### config.mk
export PLATFORM = ihp-sg13g2
export DESIGN_NAME = weights_loader_flat
export DESIGN_NICKNAME = d
export VERILOG_FILES = /design/src/rtl/weights_pkg.sv /design/src/rtl/weights_loader_if.sv /design/src/rtl/weight_vector_serializer.sv /design/src/rtl/weights_loader.sv /design/src/flat_wrapper.sv
export SDC_FILE = /design/constraint.sdc
export NUM_CORES = 2
export LEC_CHECK = 0
export BUFFER_PORTS_ARGS = -buffer_cell sg13g2_buf_2
export CORE_MARGIN = 20
export CORE_UTILIZATION = 55
export CTS_CLUSTER_DIAMETER = 50
export DETAILED_ROUTE_END_ITERATION = 10
export GPL_TIMING_DRIVEN = 0
export PLACE_DENSITY = 0.92
export REMOVE_ABC_BUFFERS = 1
export SYNTH_ARGS = -nofsm -noshare
export SYNTH_HDL_FRONTEND = slang
export SYNTH_SLANG_ARGS = --single-unit
### constraint.sdc
create_clock -name clk -period 15.3 [get_ports clk]
set_input_delay 1.53 -clock clk [delete_from_list [all_inputs] [get_ports clk]]
set_output_delay 1.53 -clock clk [all_outputs]
set_load 0.02 [all_outputs]
### src/rtl/weights_pkg.sv
// Shared defaults and loader state encoding for the weight-generation path.
package weights_pkg;
  localparam int DEF_ELEMENT_WIDTH       = 32;
  localparam int DEF_NO_OF_RAND_ELEMENTS = 16;
  localparam int DEF_NO_OF_ROWS          = 64;
  localparam int DEF_NO_OF_COLUMNS       = 64;
  localparam int DEF_ADDR_WIDTH          = 12;

  typedef enum logic [1:0] {
    IDLE   = 2'd0,
    ACCEPT = 2'd1,
    WRITE  = 2'd2,
    DONE   = 2'd3
  } loader_state_e;
endpackage

### src/rtl/weights_loader_if.sv
// Vector handshake plus RAM write port of the weights loader; slave = loader side.
interface weights_loader_if #(
  parameter int EW = 32,
  parameter int NE = 16,
  parameter int AW = 12
);
  logic [EW*NE-1:0] in_vector;
  logic             in_valid;
  logic             in_ready;
  logic             mem_we;
  logic [AW-1:0]    mem_addr;
  logic [EW-1:0]    mem_wdata;
  logic             all_finish;
  logic [EW-1:0]    checksum;

  modport master (
    output in_vector, in_valid,
    input  in_ready, mem_we, mem_addr, mem_wdata, all_finish, checksum
  );

  modport slave (
    input  in_vector, in_valid,
    output in_ready, mem_we, mem_addr, mem_wdata, all_finish, checksum
  );
endinterface

### src/rtl/weight_vector_serializer.sv
// Holds one captured weight vector and steps through its elements, LSB element first.
module weight_vector_serializer
  import weights_pkg::*;
#(
  parameter int EW = DEF_ELEMENT_WIDTH,
  parameter int NE = DEF_NO_OF_RAND_ELEMENTS
)(
  input  logic             clk,
  input  logic             reset,
  input  logic             load,
  input  logic             advance,
  input  logic [EW*NE-1:0] vec,
  output logic [EW-1:0]    elem,
  output logic             last
);
  localparam int IW = (NE > 1) ? $clog2(NE) : 1;

  logic [NE-1:0][EW-1:0] vec_q;
  logic [IW-1:0]         idx;
  logic [IW-1:0]         idx_nxt;

  assign idx_nxt = idx + 1'b1;
  assign last    = (idx == IW'(NE-1));

  // elem is a register so the RAM write data leaves the block straight from a flop
  always_ff @(posedge clk or posedge reset) begin
    if (reset) begin
      vec_q <= '0;
      idx   <= '0;
      elem  <= '0;
    end else if (load) begin
      vec_q <= vec;
      idx   <= '0;
      elem  <= vec[EW-1:0];
    end else if (advance && !last) begin
      idx  <= idx_nxt;
      elem <= vec_q[idx_nxt];
    end
  end
endmodule

### src/rtl/weights_loader.sv
// Serializes accepted weight vectors into row-major RAM writes and flags matrix completion.
// Optional running checksum of written words: define WEIGHTS_LOADER_CHECKSUM_EN.
module weights_loader
  import weights_pkg::*;
#(
  parameter int ELEMENT_WIDTH       = DEF_ELEMENT_WIDTH,
  parameter int NO_OF_RAND_ELEMENTS = DEF_NO_OF_RAND_ELEMENTS,
  parameter int NO_OF_ROWS          = DEF_NO_OF_ROWS,
  parameter int NO_OF_COLUMNS       = DEF_NO_OF_COLUMNS,
  parameter int ADDR_WIDTH          = DEF_ADDR_WIDTH
)(
  input  logic             clk,
  input  logic             reset,
  input  logic             enable,
  weights_loader_if.slave  bus
);
  localparam int TOTAL = NO_OF_ROWS * NO_OF_COLUMNS;

  localparam logic [1:0] ST_IDLE   = 2'(IDLE);
  localparam logic [1:0] ST_ACCEPT = 2'(ACCEPT);
  localparam logic [1:0] ST_WRITE  = 2'(WRITE);
  localparam logic [1:0] ST_DONE   = 2'(DONE);

  logic [1:0]               state;
  logic [ADDR_WIDTH-1:0]    wcnt;
  logic                     in_ready_q;
  logic                     mem_we_q;
  logic [ADDR_WIDTH-1:0]    mem_addr_q;
  logic                     all_finish_q;
  logic [ELEMENT_WIDTH-1:0] elem;
  logic                     last;
  logic                     accept;
  logic                     advance;

  assign accept  = bus.in_valid & in_ready_q & enable;
  assign advance = (state == ST_WRITE) & enable;

  weight_vector_serializer #(
    .EW (ELEMENT_WIDTH),
    .NE (NO_OF_RAND_ELEMENTS)
  ) u_ser (
    .clk     (clk),
    .reset   (reset),
    .load    (accept),
    .advance (advance),
    .vec     (bus.in_vector),
    .elem    (elem),
    .last    (last)
  );

  // Element 0 goes out on the accept edge so writes start the very next cycle.
  always_ff @(posedge clk or posedge reset) begin
    if (reset) begin
      state        <= ST_IDLE;
      wcnt         <= '0;
      in_ready_q   <= 1'b0;
      mem_we_q     <= 1'b0;
      mem_addr_q   <= '0;
      all_finish_q <= 1'b0;
    end else begin
      mem_we_q   <= 1'b0;
      in_ready_q <= 1'b0;
      case (state)
        ST_IDLE: begin
          if (enable) begin
            state      <= ST_ACCEPT;
            in_ready_q <= 1'b1;
          end
        end
        ST_ACCEPT: begin
          if (accept) begin
            state      <= ST_WRITE;
            mem_we_q   <= 1'b1;
            mem_addr_q <= wcnt;
            wcnt       <= wcnt + 1'b1;
          end else begin
            in_ready_q <= enable;
          end
        end
        ST_WRITE: begin
          if (enable) begin
            if (!last) begin
              mem_we_q   <= 1'b1;
              mem_addr_q <= wcnt;
              wcnt       <= wcnt + 1'b1;
            end else if (mem_addr_q == ADDR_WIDTH'(TOTAL-1)) begin
              state        <= ST_DONE;
              all_finish_q <= 1'b1;
            end else begin
              state      <= ST_ACCEPT;
              in_ready_q <= 1'b1;
            end
          end
        end
        default: all_finish_q <= 1'b1;
      endcase
    end
  end

  assign bus.in_ready   = in_ready_q;
  assign bus.mem_we     = mem_we_q;
  assign bus.mem_addr   = mem_addr_q;
  assign bus.mem_wdata  = elem;
  assign bus.all_finish = all_finish_q;

`ifdef WEIGHTS_LOADER_CHECKSUM_EN
  logic [ELEMENT_WIDTH-1:0] sum_q;

  always_ff @(posedge clk or posedge reset) begin
    if (reset)         sum_q <= '0;
    else if (mem_we_q) sum_q <= sum_q + elem;
  end

  assign bus.checksum = sum_q;
`else
  assign bus.checksum = '0;
`endif
endmodule

### src/flat_wrapper.sv
// flat-port wrapper written by rule: the top's interface ports become plain ports
module weights_loader_flat import weights_pkg::*;
#(
  parameter int ELEMENT_WIDTH       = DEF_ELEMENT_WIDTH,
  parameter int NO_OF_RAND_ELEMENTS = DEF_NO_OF_RAND_ELEMENTS,
  parameter int NO_OF_ROWS          = DEF_NO_OF_ROWS,
  parameter int NO_OF_COLUMNS       = DEF_NO_OF_COLUMNS,
  parameter int ADDR_WIDTH          = DEF_ADDR_WIDTH
)
  (clk, reset, enable, bus_in_vector, bus_in_valid, bus_in_ready, bus_mem_we, bus_mem_addr, bus_mem_wdata, bus_all_finish, bus_checksum);
  weights_loader_if #(.EW((DEF_ELEMENT_WIDTH)), .NE((DEF_NO_OF_RAND_ELEMENTS)), .AW((DEF_ADDR_WIDTH))) bus_i ();
  input  logic clk;
  input  logic reset;
  input  logic enable;
  input wire logic [$bits(bus_i.in_vector)-1:0] bus_in_vector;
  input wire logic [$bits(bus_i.in_valid)-1:0] bus_in_valid;
  output wire logic [$bits(bus_i.in_ready)-1:0] bus_in_ready;
  output wire logic [$bits(bus_i.mem_we)-1:0] bus_mem_we;
  output wire logic [$bits(bus_i.mem_addr)-1:0] bus_mem_addr;
  output wire logic [$bits(bus_i.mem_wdata)-1:0] bus_mem_wdata;
  output wire logic [$bits(bus_i.all_finish)-1:0] bus_all_finish;
  output wire logic [$bits(bus_i.checksum)-1:0] bus_checksum;
  assign bus_i.in_vector = bus_in_vector;
  assign bus_i.in_valid = bus_in_valid;
  assign bus_in_ready = bus_i.in_ready;
  assign bus_mem_we = bus_i.mem_we;
  assign bus_mem_addr = bus_i.mem_addr;
  assign bus_mem_wdata = bus_i.mem_wdata;
  assign bus_all_finish = bus_i.all_finish;
  assign bus_checksum = bus_i.checksum;
  weights_loader #(.ELEMENT_WIDTH(ELEMENT_WIDTH), .NO_OF_RAND_ELEMENTS(NO_OF_RAND_ELEMENTS), .NO_OF_ROWS(NO_OF_ROWS), .NO_OF_COLUMNS(NO_OF_COLUMNS), .ADDR_WIDTH(ADDR_WIDTH)) u_core (.clk(clk), .reset(reset), .enable(enable), .bus(bus_i));
endmodule
# --- After elaboration in Yosys (flattened, before gate mapping) ---
# Index checks and enable logic that the tools add are counted.
op_classes:
  shift: 0
  order_cmp: 1
  n_mul: 0
  addsub: 2
  div: 0
  n_mux: 34
  bitwise_logic: 4
  eq_ne: 10
  reduce_logical: 10
ops:
  columns: ["cell", "count"]
  rows:
  - ["$bmux 32 s4", 1]
  - ["$mux 32", 3]
  - ["$mux 12", 6]
  - ["$pmux 12 s2", 2]
  - ["$add 12x1->12 const B", 1]
  - ["$eq 12x12->1 const B", 1]
  - ["$mux 1", 11]
  - ["$mux 2", 5]
  - ["$mux 4", 2]
  - ["$ne 2x2->1 const B", 4]
  - ["$reduce_and 4->1", 2]
  - ["$pmux 2 s3", 1]
  - ["$lt 4x5->1 const B", 1]
  - ["$reduce_and 5->1", 1]
  - ["$add 4x1->4 const B", 1]
  - ["$eq 4x4->1 const B", 1]
  - ["$ne 2x1->1 const B", 2]
  - ["$pmux 1 s2", 2]
  - ["$reduce_bool 2->1", 2]
  - ["$and 1x1->1", 3]
  - ["$pmux 1 s3", 1]
  - ["$reduce_bool 3->1", 1]
  - ["$eq 2x1->1 const B", 1]
  - ["$eq 2x2->1 const B", 1]
  - ["5 further kinds", 5]
word_totals:
  romBits: 0
  ramBits: 0
  register_bits: 577
  latchBits: 0
  memories: 0
  elab_cells: 85

# --- Depth between registers and ports, before layout ---
depth:
  ltp_word: 5
  depth_mapped: 9

# --- Cells and area by module ---
# A second synthesis with hierarchy kept.
unflattened:
  cells_unflattened: 1706
  hier_area_um2: 48226.6
by_module_without_submodules:
  columns: ["module", "cells_per_inst", "instances", "seq_area_each_um2", "area_each_um2"]
  rows:
  - ["weight_vector_serializer", 1563, 1, 26845.9, 45579.5]
  - ["weights_loader", 143, 1, 1420.7, 2647.1]

# --- Least setup slack after synthesis ---
# No wires, ideal clock.
synth_path:
  kind: "input -> register"
  startpoint: "input port enable"
  endpoint: "register u_core.u_ser.vec_q[479] (netlist name)"
  n_path_buf: 5
  t_required_ns: 15.178
  setup_ns: 0.122
  path_stages: 7
  setup_slack_ns: 12.852
  t_arrival_ns: 2.327
  cell_sequence: "buf_4 and3_1 buf_2 buf_8 buf_4 buf_2 mux2_1"
synth_between:
  elab_chain_len: 1
synth_lines:
  columns: ["element", "line_no", "text"]
  rows:
  - ["start: declaration", "flat_wrapper.sv:14", "input logic enable;"]
  - ["$and 1x1->1", "weights_loader.sv:35", "assign accept = bus.in_valid & in_ready_q & enable;"]
  - ["end signal: assignment", "weight_vector_serializer.sv:32", "vec_q <= vec;"]
  - ["end: declaration", "weight_vector_serializer.sv:18", "logic [NE-1:0][EW-1:0] vec_q;"]
# Every way passes these cells.
# A chain may end at the register's enable or synchronous reset.

# --- Worst setup path after layout ---
layout_path:
  startpoint: "register u_core.u_ser.idx[0]"
  endpoint: "register u_core.u_ser.elem[14]"
layout_between:
  elab_chain_len: 5
layout_lines:
  columns: ["element", "line_no", "text"]
  rows:
  - ["start: declaration", "weight_vector_serializer.sv:19", "logic [IW-1:0] idx;"]
  - ["start signal: assignment", "weight_vector_serializer.sv:36", "idx <= idx_nxt;"]
  - ["$add 4x1->4", "weight_vector_serializer.sv:22", "assign idx_nxt = idx + 1'b1;"]
  - ["$bmux 32 s4", "weight_vector_serializer.sv:37", "elem <= vec_q[idx_nxt];"]
  - ["$mux 32 (not written as such)", "weight_vector_serializer.sv:37", null]
  - ["$mux 32", "weight_vector_serializer.sv:35", "end else if (advance && !last) begin"]
  - ["$mux 32", "weight_vector_serializer.sv:31", "end else if (load) begin"]
  - ["end signal: assignment", "weight_vector_serializer.sv:34", "elem <= vec[EW-1:0];"]
  - ["end signal: assignment", "weight_vector_serializer.sv:37", null]
  - ["end: declaration", "weight_vector_serializer.sv:13", "output logic [EW-1:0] elem,"]
# Several ways; a longest one is shown, not always the timed one. The select of a mux whose other input is x is not followed.

==> flow_results.xml <==
<?xml version="1.0" encoding="UTF-8"?>
<metrics>
  <group name="pwr">
    <metric name="power_density" unit="nW/um^2">65.4</metric>
    <metric name="power_leakage" unit="nW">2210</metric>
    <metric name="power.total" unit="W">0.00393</metric>
    <metric name="vdd_ir_drop_max" unit="uV">968</metric>
  </group>
  <group name="sta">
    <metric name="setup_viol" unit="">0</metric>
    <metric name="fin_hold_ws" unit="ns">0.289</metric>
    <metric name="drv_fanout" unit="">1</metric>
    <metric name="rsz0062_at_grt" unit="">no</metric>
    <metric name="final_period_minus_worst_setup_slack" unit="ns">3.71</metric>
    <metric name="transition_at_the_pin_with_the_smallest_max_transition_slack" unit="ns">0.404</metric>
    <metric name="maxSlewHeadroom" unit="">0.839</metric>
    <metric name="post-route-period-util" unit="">0.243</metric>
    <metric name="pins_over_slew_limit" unit="">0</metric>
    <metric name="postLayoutSetupSlackWorst" unit="ns">11.59</metric>
    <metric name="clock_tree_skew_after_final_layout" unit="ns">0.0284</metric>
    <metric name="final-hold-violation-count" unit="">0</metric>
    <metric name="fmaxAchievable" unit="GHz">0.269</metric>
  </group>
  <group name="global_routing">
    <metric name="grt_antenna_before_repair" unit="">0</metric>
    <metric name="grt_use_total" unit="">0.164</metric>
    <metric name="grt_first_pass_wirelength" unit="mm">206</metric>
    <metric name="grt_max_degree" unit="">17</metric>
    <metric name="number_of_global_route_vias_before_repair" unit="">22500</metric>
    <metric name="grt_residual_overflow" unit="">0</metric>
  </group>
  <group name="setup_path">
    <metric name="startpoint_type" unit="">flop</metric>
    <metric name="worst_ep_arrival_time" unit="ns">3.92</metric>
    <metric name="critical_path.most_common_cell" unit="">sg13g2_buf_1</metric>
    <metric name="crit_path_cell_trace" unit="">buf_1, buf_1, buf_1, buf_1, and2_1, buf_1, buf_1, buf_1, xnor2_1, and3_1, buf_1, buf_1, a221oi_1, a22oi_1</metric>
    <metric name="top_fanout_value_on_the_critical_path" unit="">8</metric>
    <metric name="worst-endpoint-required" unit="ns">15.51</metric>
    <metric name="worst_path_max_delay_cell" unit="">sg13g2_buf_1</metric>
    <metric name="max_stage_delay_on_crit_path" unit="ns">0.34</metric>
    <metric name="worst-r2r-setup-slack" unit="ns">11.59</metric>
    <metric name="r2r.worst_path.cells" unit="">14</metric>
    <metric name="timing.setup.critical_path_class" unit="">flop to flop</metric>
    <metric name="worstSetupEndpointType" unit="">flop</metric>
  </group>
  <group name="cts">
    <metric name="worstSkewPairLatency" unit="ns">0.36</metric>
    <metric name="postCtsHoldBufs" unit="">0</metric>
    <metric name="cts_tree" unit="">built</metric>
    <metric name="cts_root_buf" unit="">sg13g2_buf_16</metric>
    <metric name="post_cts.repair.setup_buffers" unit="">0</metric>
    <metric name="h-tree-depth" unit="">4</metric>
    <metric name="worst_setup_hold_path_clk_slew" unit="ns">0.03</metric>
    <metric name="cts_sinks" unit="">577</metric>
    <metric name="inserted_clock_buffers" unit="">104</metric>
    <metric name="cts_resized" unit="">0</metric>
    <metric name="clockBufferDepth" unit="">3</metric>
  </group>
  <group name="synthesis">
    <metric name="postSynthRegisterBits" unit="">577</metric>
    <metric name="synth_cell_type_count" unit="">34</metric>
    <metric name="ys_seq_area_frac" unit="">0.582</metric>
    <metric name="synth_flop_cell" unit="">sg13g2_dfrbpq_1</metric>
    <metric name="synth_largest_area_cell" unit="">sg13g2_dfrbpq_1</metric>
    <metric name="synth.area.top_cells" unit="">sg13g2_dfrbpq_1 (58%), sg13g2_mux2_1 (22%), sg13g2_a22oi_1 (3.5%)</metric>
    <metric name="post_synth.cell_area_avg" unit="um^2">22.5</metric>
    <metric name="yosysWarnings" unit="">1</metric>
    <metric name="netlist_instances" unit="">2153</metric>
    <metric name="synth_largest_type_area_fraction" unit="">0.582</metric>
    <metric name="post_synthesis_instance_area" unit="um^2">48500</metric>
  </group>
  <group name="layout">
    <metric name="final_nets" unit="">3522</metric>
    <metric name="layout.cells.most_common" unit="">sg13g2_mux2_1</metric>
    <metric name="finish.cell_count_without_fillers" unit="">3061</metric>
    <metric name="most-common-layout-cells" unit="">sg13g2_mux2_1 (587), sg13g2_dfrbpq_1 (577), sg13g2_buf_2 (562)</metric>
    <metric name="area_growth" unit="%">23.9</metric>
    <metric name="drive_gt1_frac" unit="">0.234</metric>
  </group>
  <group name="run_status">
    <metric name="violations" unit="">fanout limit</metric>
    <metric name="status" unit="">complete, but fails checks</metric>
  </group>
  <group name="detailed_routing">
    <metric name="metal3_length" unit="mm">63.5</metric>
    <metric name="drt_drc_violations_left" unit="">0</metric>
    <metric name="routed-via-count" unit="">22900</metric>
    <metric name="routed_metal2_length" unit="mm">69.1</metric>
    <metric name="first_iter_violations" unit="">2214</metric>
    <metric name="final_antenna_net_count" unit="">0</metric>
    <metric name="dr_wl_metal4" unit="mm">13.4</metric>
    <metric name="drt_pass_1_iters" unit="">5</metric>
    <metric name="wire_per_inst" unit="um">47.9</metric>
    <metric name="drt-total-wl" unit="mm">147</metric>
    <metric name="detail_routed_via_count_per_cell" unit="">7.49</metric>
  </group>
  <group name="hold_path">
    <metric name="worstHoldPathType" unit="">flop to flop</metric>
    <metric name="hold_depth" unit="">2</metric>
  </group>
  <group name="place">
    <metric name="portBuffers" unit="">562</metric>
    <metric name="dp_worst_setup_slack" unit="ns">11.23</metric>
    <metric name="dp_cells" unit="">2900</metric>
    <metric name="gp_routability_congestion" unit="">0.619</metric>
    <metric name="hpwlAfterDp" unit="mm">110</metric>
  </group>
  <group name="floorplanning">
    <metric name="starting_utilization_of_the_core_area" unit="">0.562</metric>
    <metric name="well_tap_count" unit="">0</metric>
    <metric name="floorplan.rows" unit="">77</metric>
    <metric name="die_width" unit="um">337</metric>
    <metric name="io-pin-count" unit="">595</metric>
    <metric name="fp.coreArea" unit="um^2">86300</metric>
    <metric name="die_h" unit="um">337</metric>
    <metric name="die_area" unit="um^2">114000</metric>
  </group>
  <group name="flow_run">
    <metric name="drv_cap" unit="">0</metric>
  </group>
</metrics>
-- report_power, final --
part | switching (W) | total [W] | internal, W
clock network | 0.000534 | 0.00171 | 0.00117
logic | 0.0000746 | 0.000137 | 0.0000623
registers | 0.0000144 | 0.00209 | 0.00207
-- layer usage --
layer,part of all wire,up-vias,track usage
Metal1,-,9991,-
Metal2,0.47,11200,0.396
Metal3,0.43,1656,0.252
Metal4,0.091,65,0.0228
Metal5,0.0054,-,0.00124
-- critical path: cells and delay by family (launching register included) --
family	cells	cell delay (ns)
buf+inv	9	2.45
simple gates	2	0.46
compound gates	2	0.34
flops	1	0.17
xor+xnor	1	0.15
-- state kept, by name, indices dropped and copies added, names as in the netlist --
register	flops
u_core.state	2
u_core.u_ser.elem	32
u_core.bus.mem_we	1
u_core.u_ser.vec_q	512
u_core.wcnt	12
u_core.u_ser.idx	4
u_core.bus.mem_addr	12
u_core.bus.all_finish	1
u_core.bus.in_ready	1
-- synth_stat cells (2+ instances only) --
| cell type | number |
|---|---|
| sg13g2_a221oi_1 | 62 |
| sg13g2_and2_1 | 6 |
| sg13g2_buf_4 | 28 |
| sg13g2_nand3_1 | 5 |
| sg13g2_and3_1 | 7 |
| sg13g2_inv_1 | 72 |
| sg13g2_nor2_2 | 3 |
| sg13g2_dfrbpq_1 | 577 |
| sg13g2_nand2_1 | 78 |
| sg13g2_nor3_2 | 2 |
| sg13g2_xor2_1 | 5 |
| sg13g2_buf_2 | 97 |
| sg13g2_nor2b_1 | 69 |
| sg13g2_nand3b_1 | 2 |
| sg13g2_mux2_1 | 587 |
| sg13g2_buf_16 | 3 |
| sg13g2_nand2b_1 | 9 |
| sg13g2_a21oi_1 | 101 |
| sg13g2_buf_1 | 71 |
| sg13g2_xnor2_1 | 11 |
| sg13g2_nor2_1 | 37 |
| sg13g2_o21ai_1 | 137 |
| sg13g2_buf_8 | 10 |
| sg13g2_or2_1 | 2 |
| sg13g2_nor3_1 | 4 |
| sg13g2_mux4_1 | 2 |
| sg13g2_nand4_1 | 4 |
| sg13g2_a22oi_1 | 155 |
| sg13g2_inv_2 | 2 |
-- worst paths after layout --
path / endpoint / start
min in group asynchronous: u_core.u_ser.vec_q[304]$_DFFE_PP0P_ / reset
setup reg to reg: u_core.u_ser.elem[14]$_DFFE_PP0P_ / u_core.u_ser.idx[0]$_DFFE_PP0P_
hold reg to reg: u_core.u_ser.vec_q[27]$_DFFE_PP0P_ / u_core.u_ser.vec_q[27]$_DFFE_PP0P_
setup / recovery: u_core.u_ser.elem[14]$_DFFE_PP0P_ / u_core.u_ser.idx[0]$_DFFE_PP0P_
max in group asynchronous: u_core.u_ser.vec_q[120]$_DFFE_PP0P_ / reset
hold / removal: u_core.u_ser.vec_q[27]$_DFFE_PP0P_ / u_core.u_ser.vec_q[27]$_DFFE_PP0P_
-- final cells by class --
class | instances | area, um^2
clock buffers | 127 | 5560
repair buffers | 925 | 7730
multi-input cells | 1291 | 17700
fillers | 3285 | 26200
inverters | 75 | 425
clock inverters | 32 | 225
diodes | 2 | 10.9
flip-flops and latches | 577 | 28300
tie cells | 32 | 232
-- per-stage QoR --
step	instance area (um^2)	util	setup TNS [ns]
final	60100	0.696	0
after detailed placement	54300	0.629	0
after CTS	60100	0.696	0
after global routing	60100	0.696	0
after floorplan	46600	-	0
after global placement	51700	0.599	-587.39
-- cell families after synthesis --
kind of cell	synth area share
mux	0.221
other cells	0.000150
compound gates	0.0977
xor+xnor	0.00478
flops	0.582
buf+inv	0.0535
simple gates	0.0405
No activity file was read; power rests on OpenSTA's default activity.
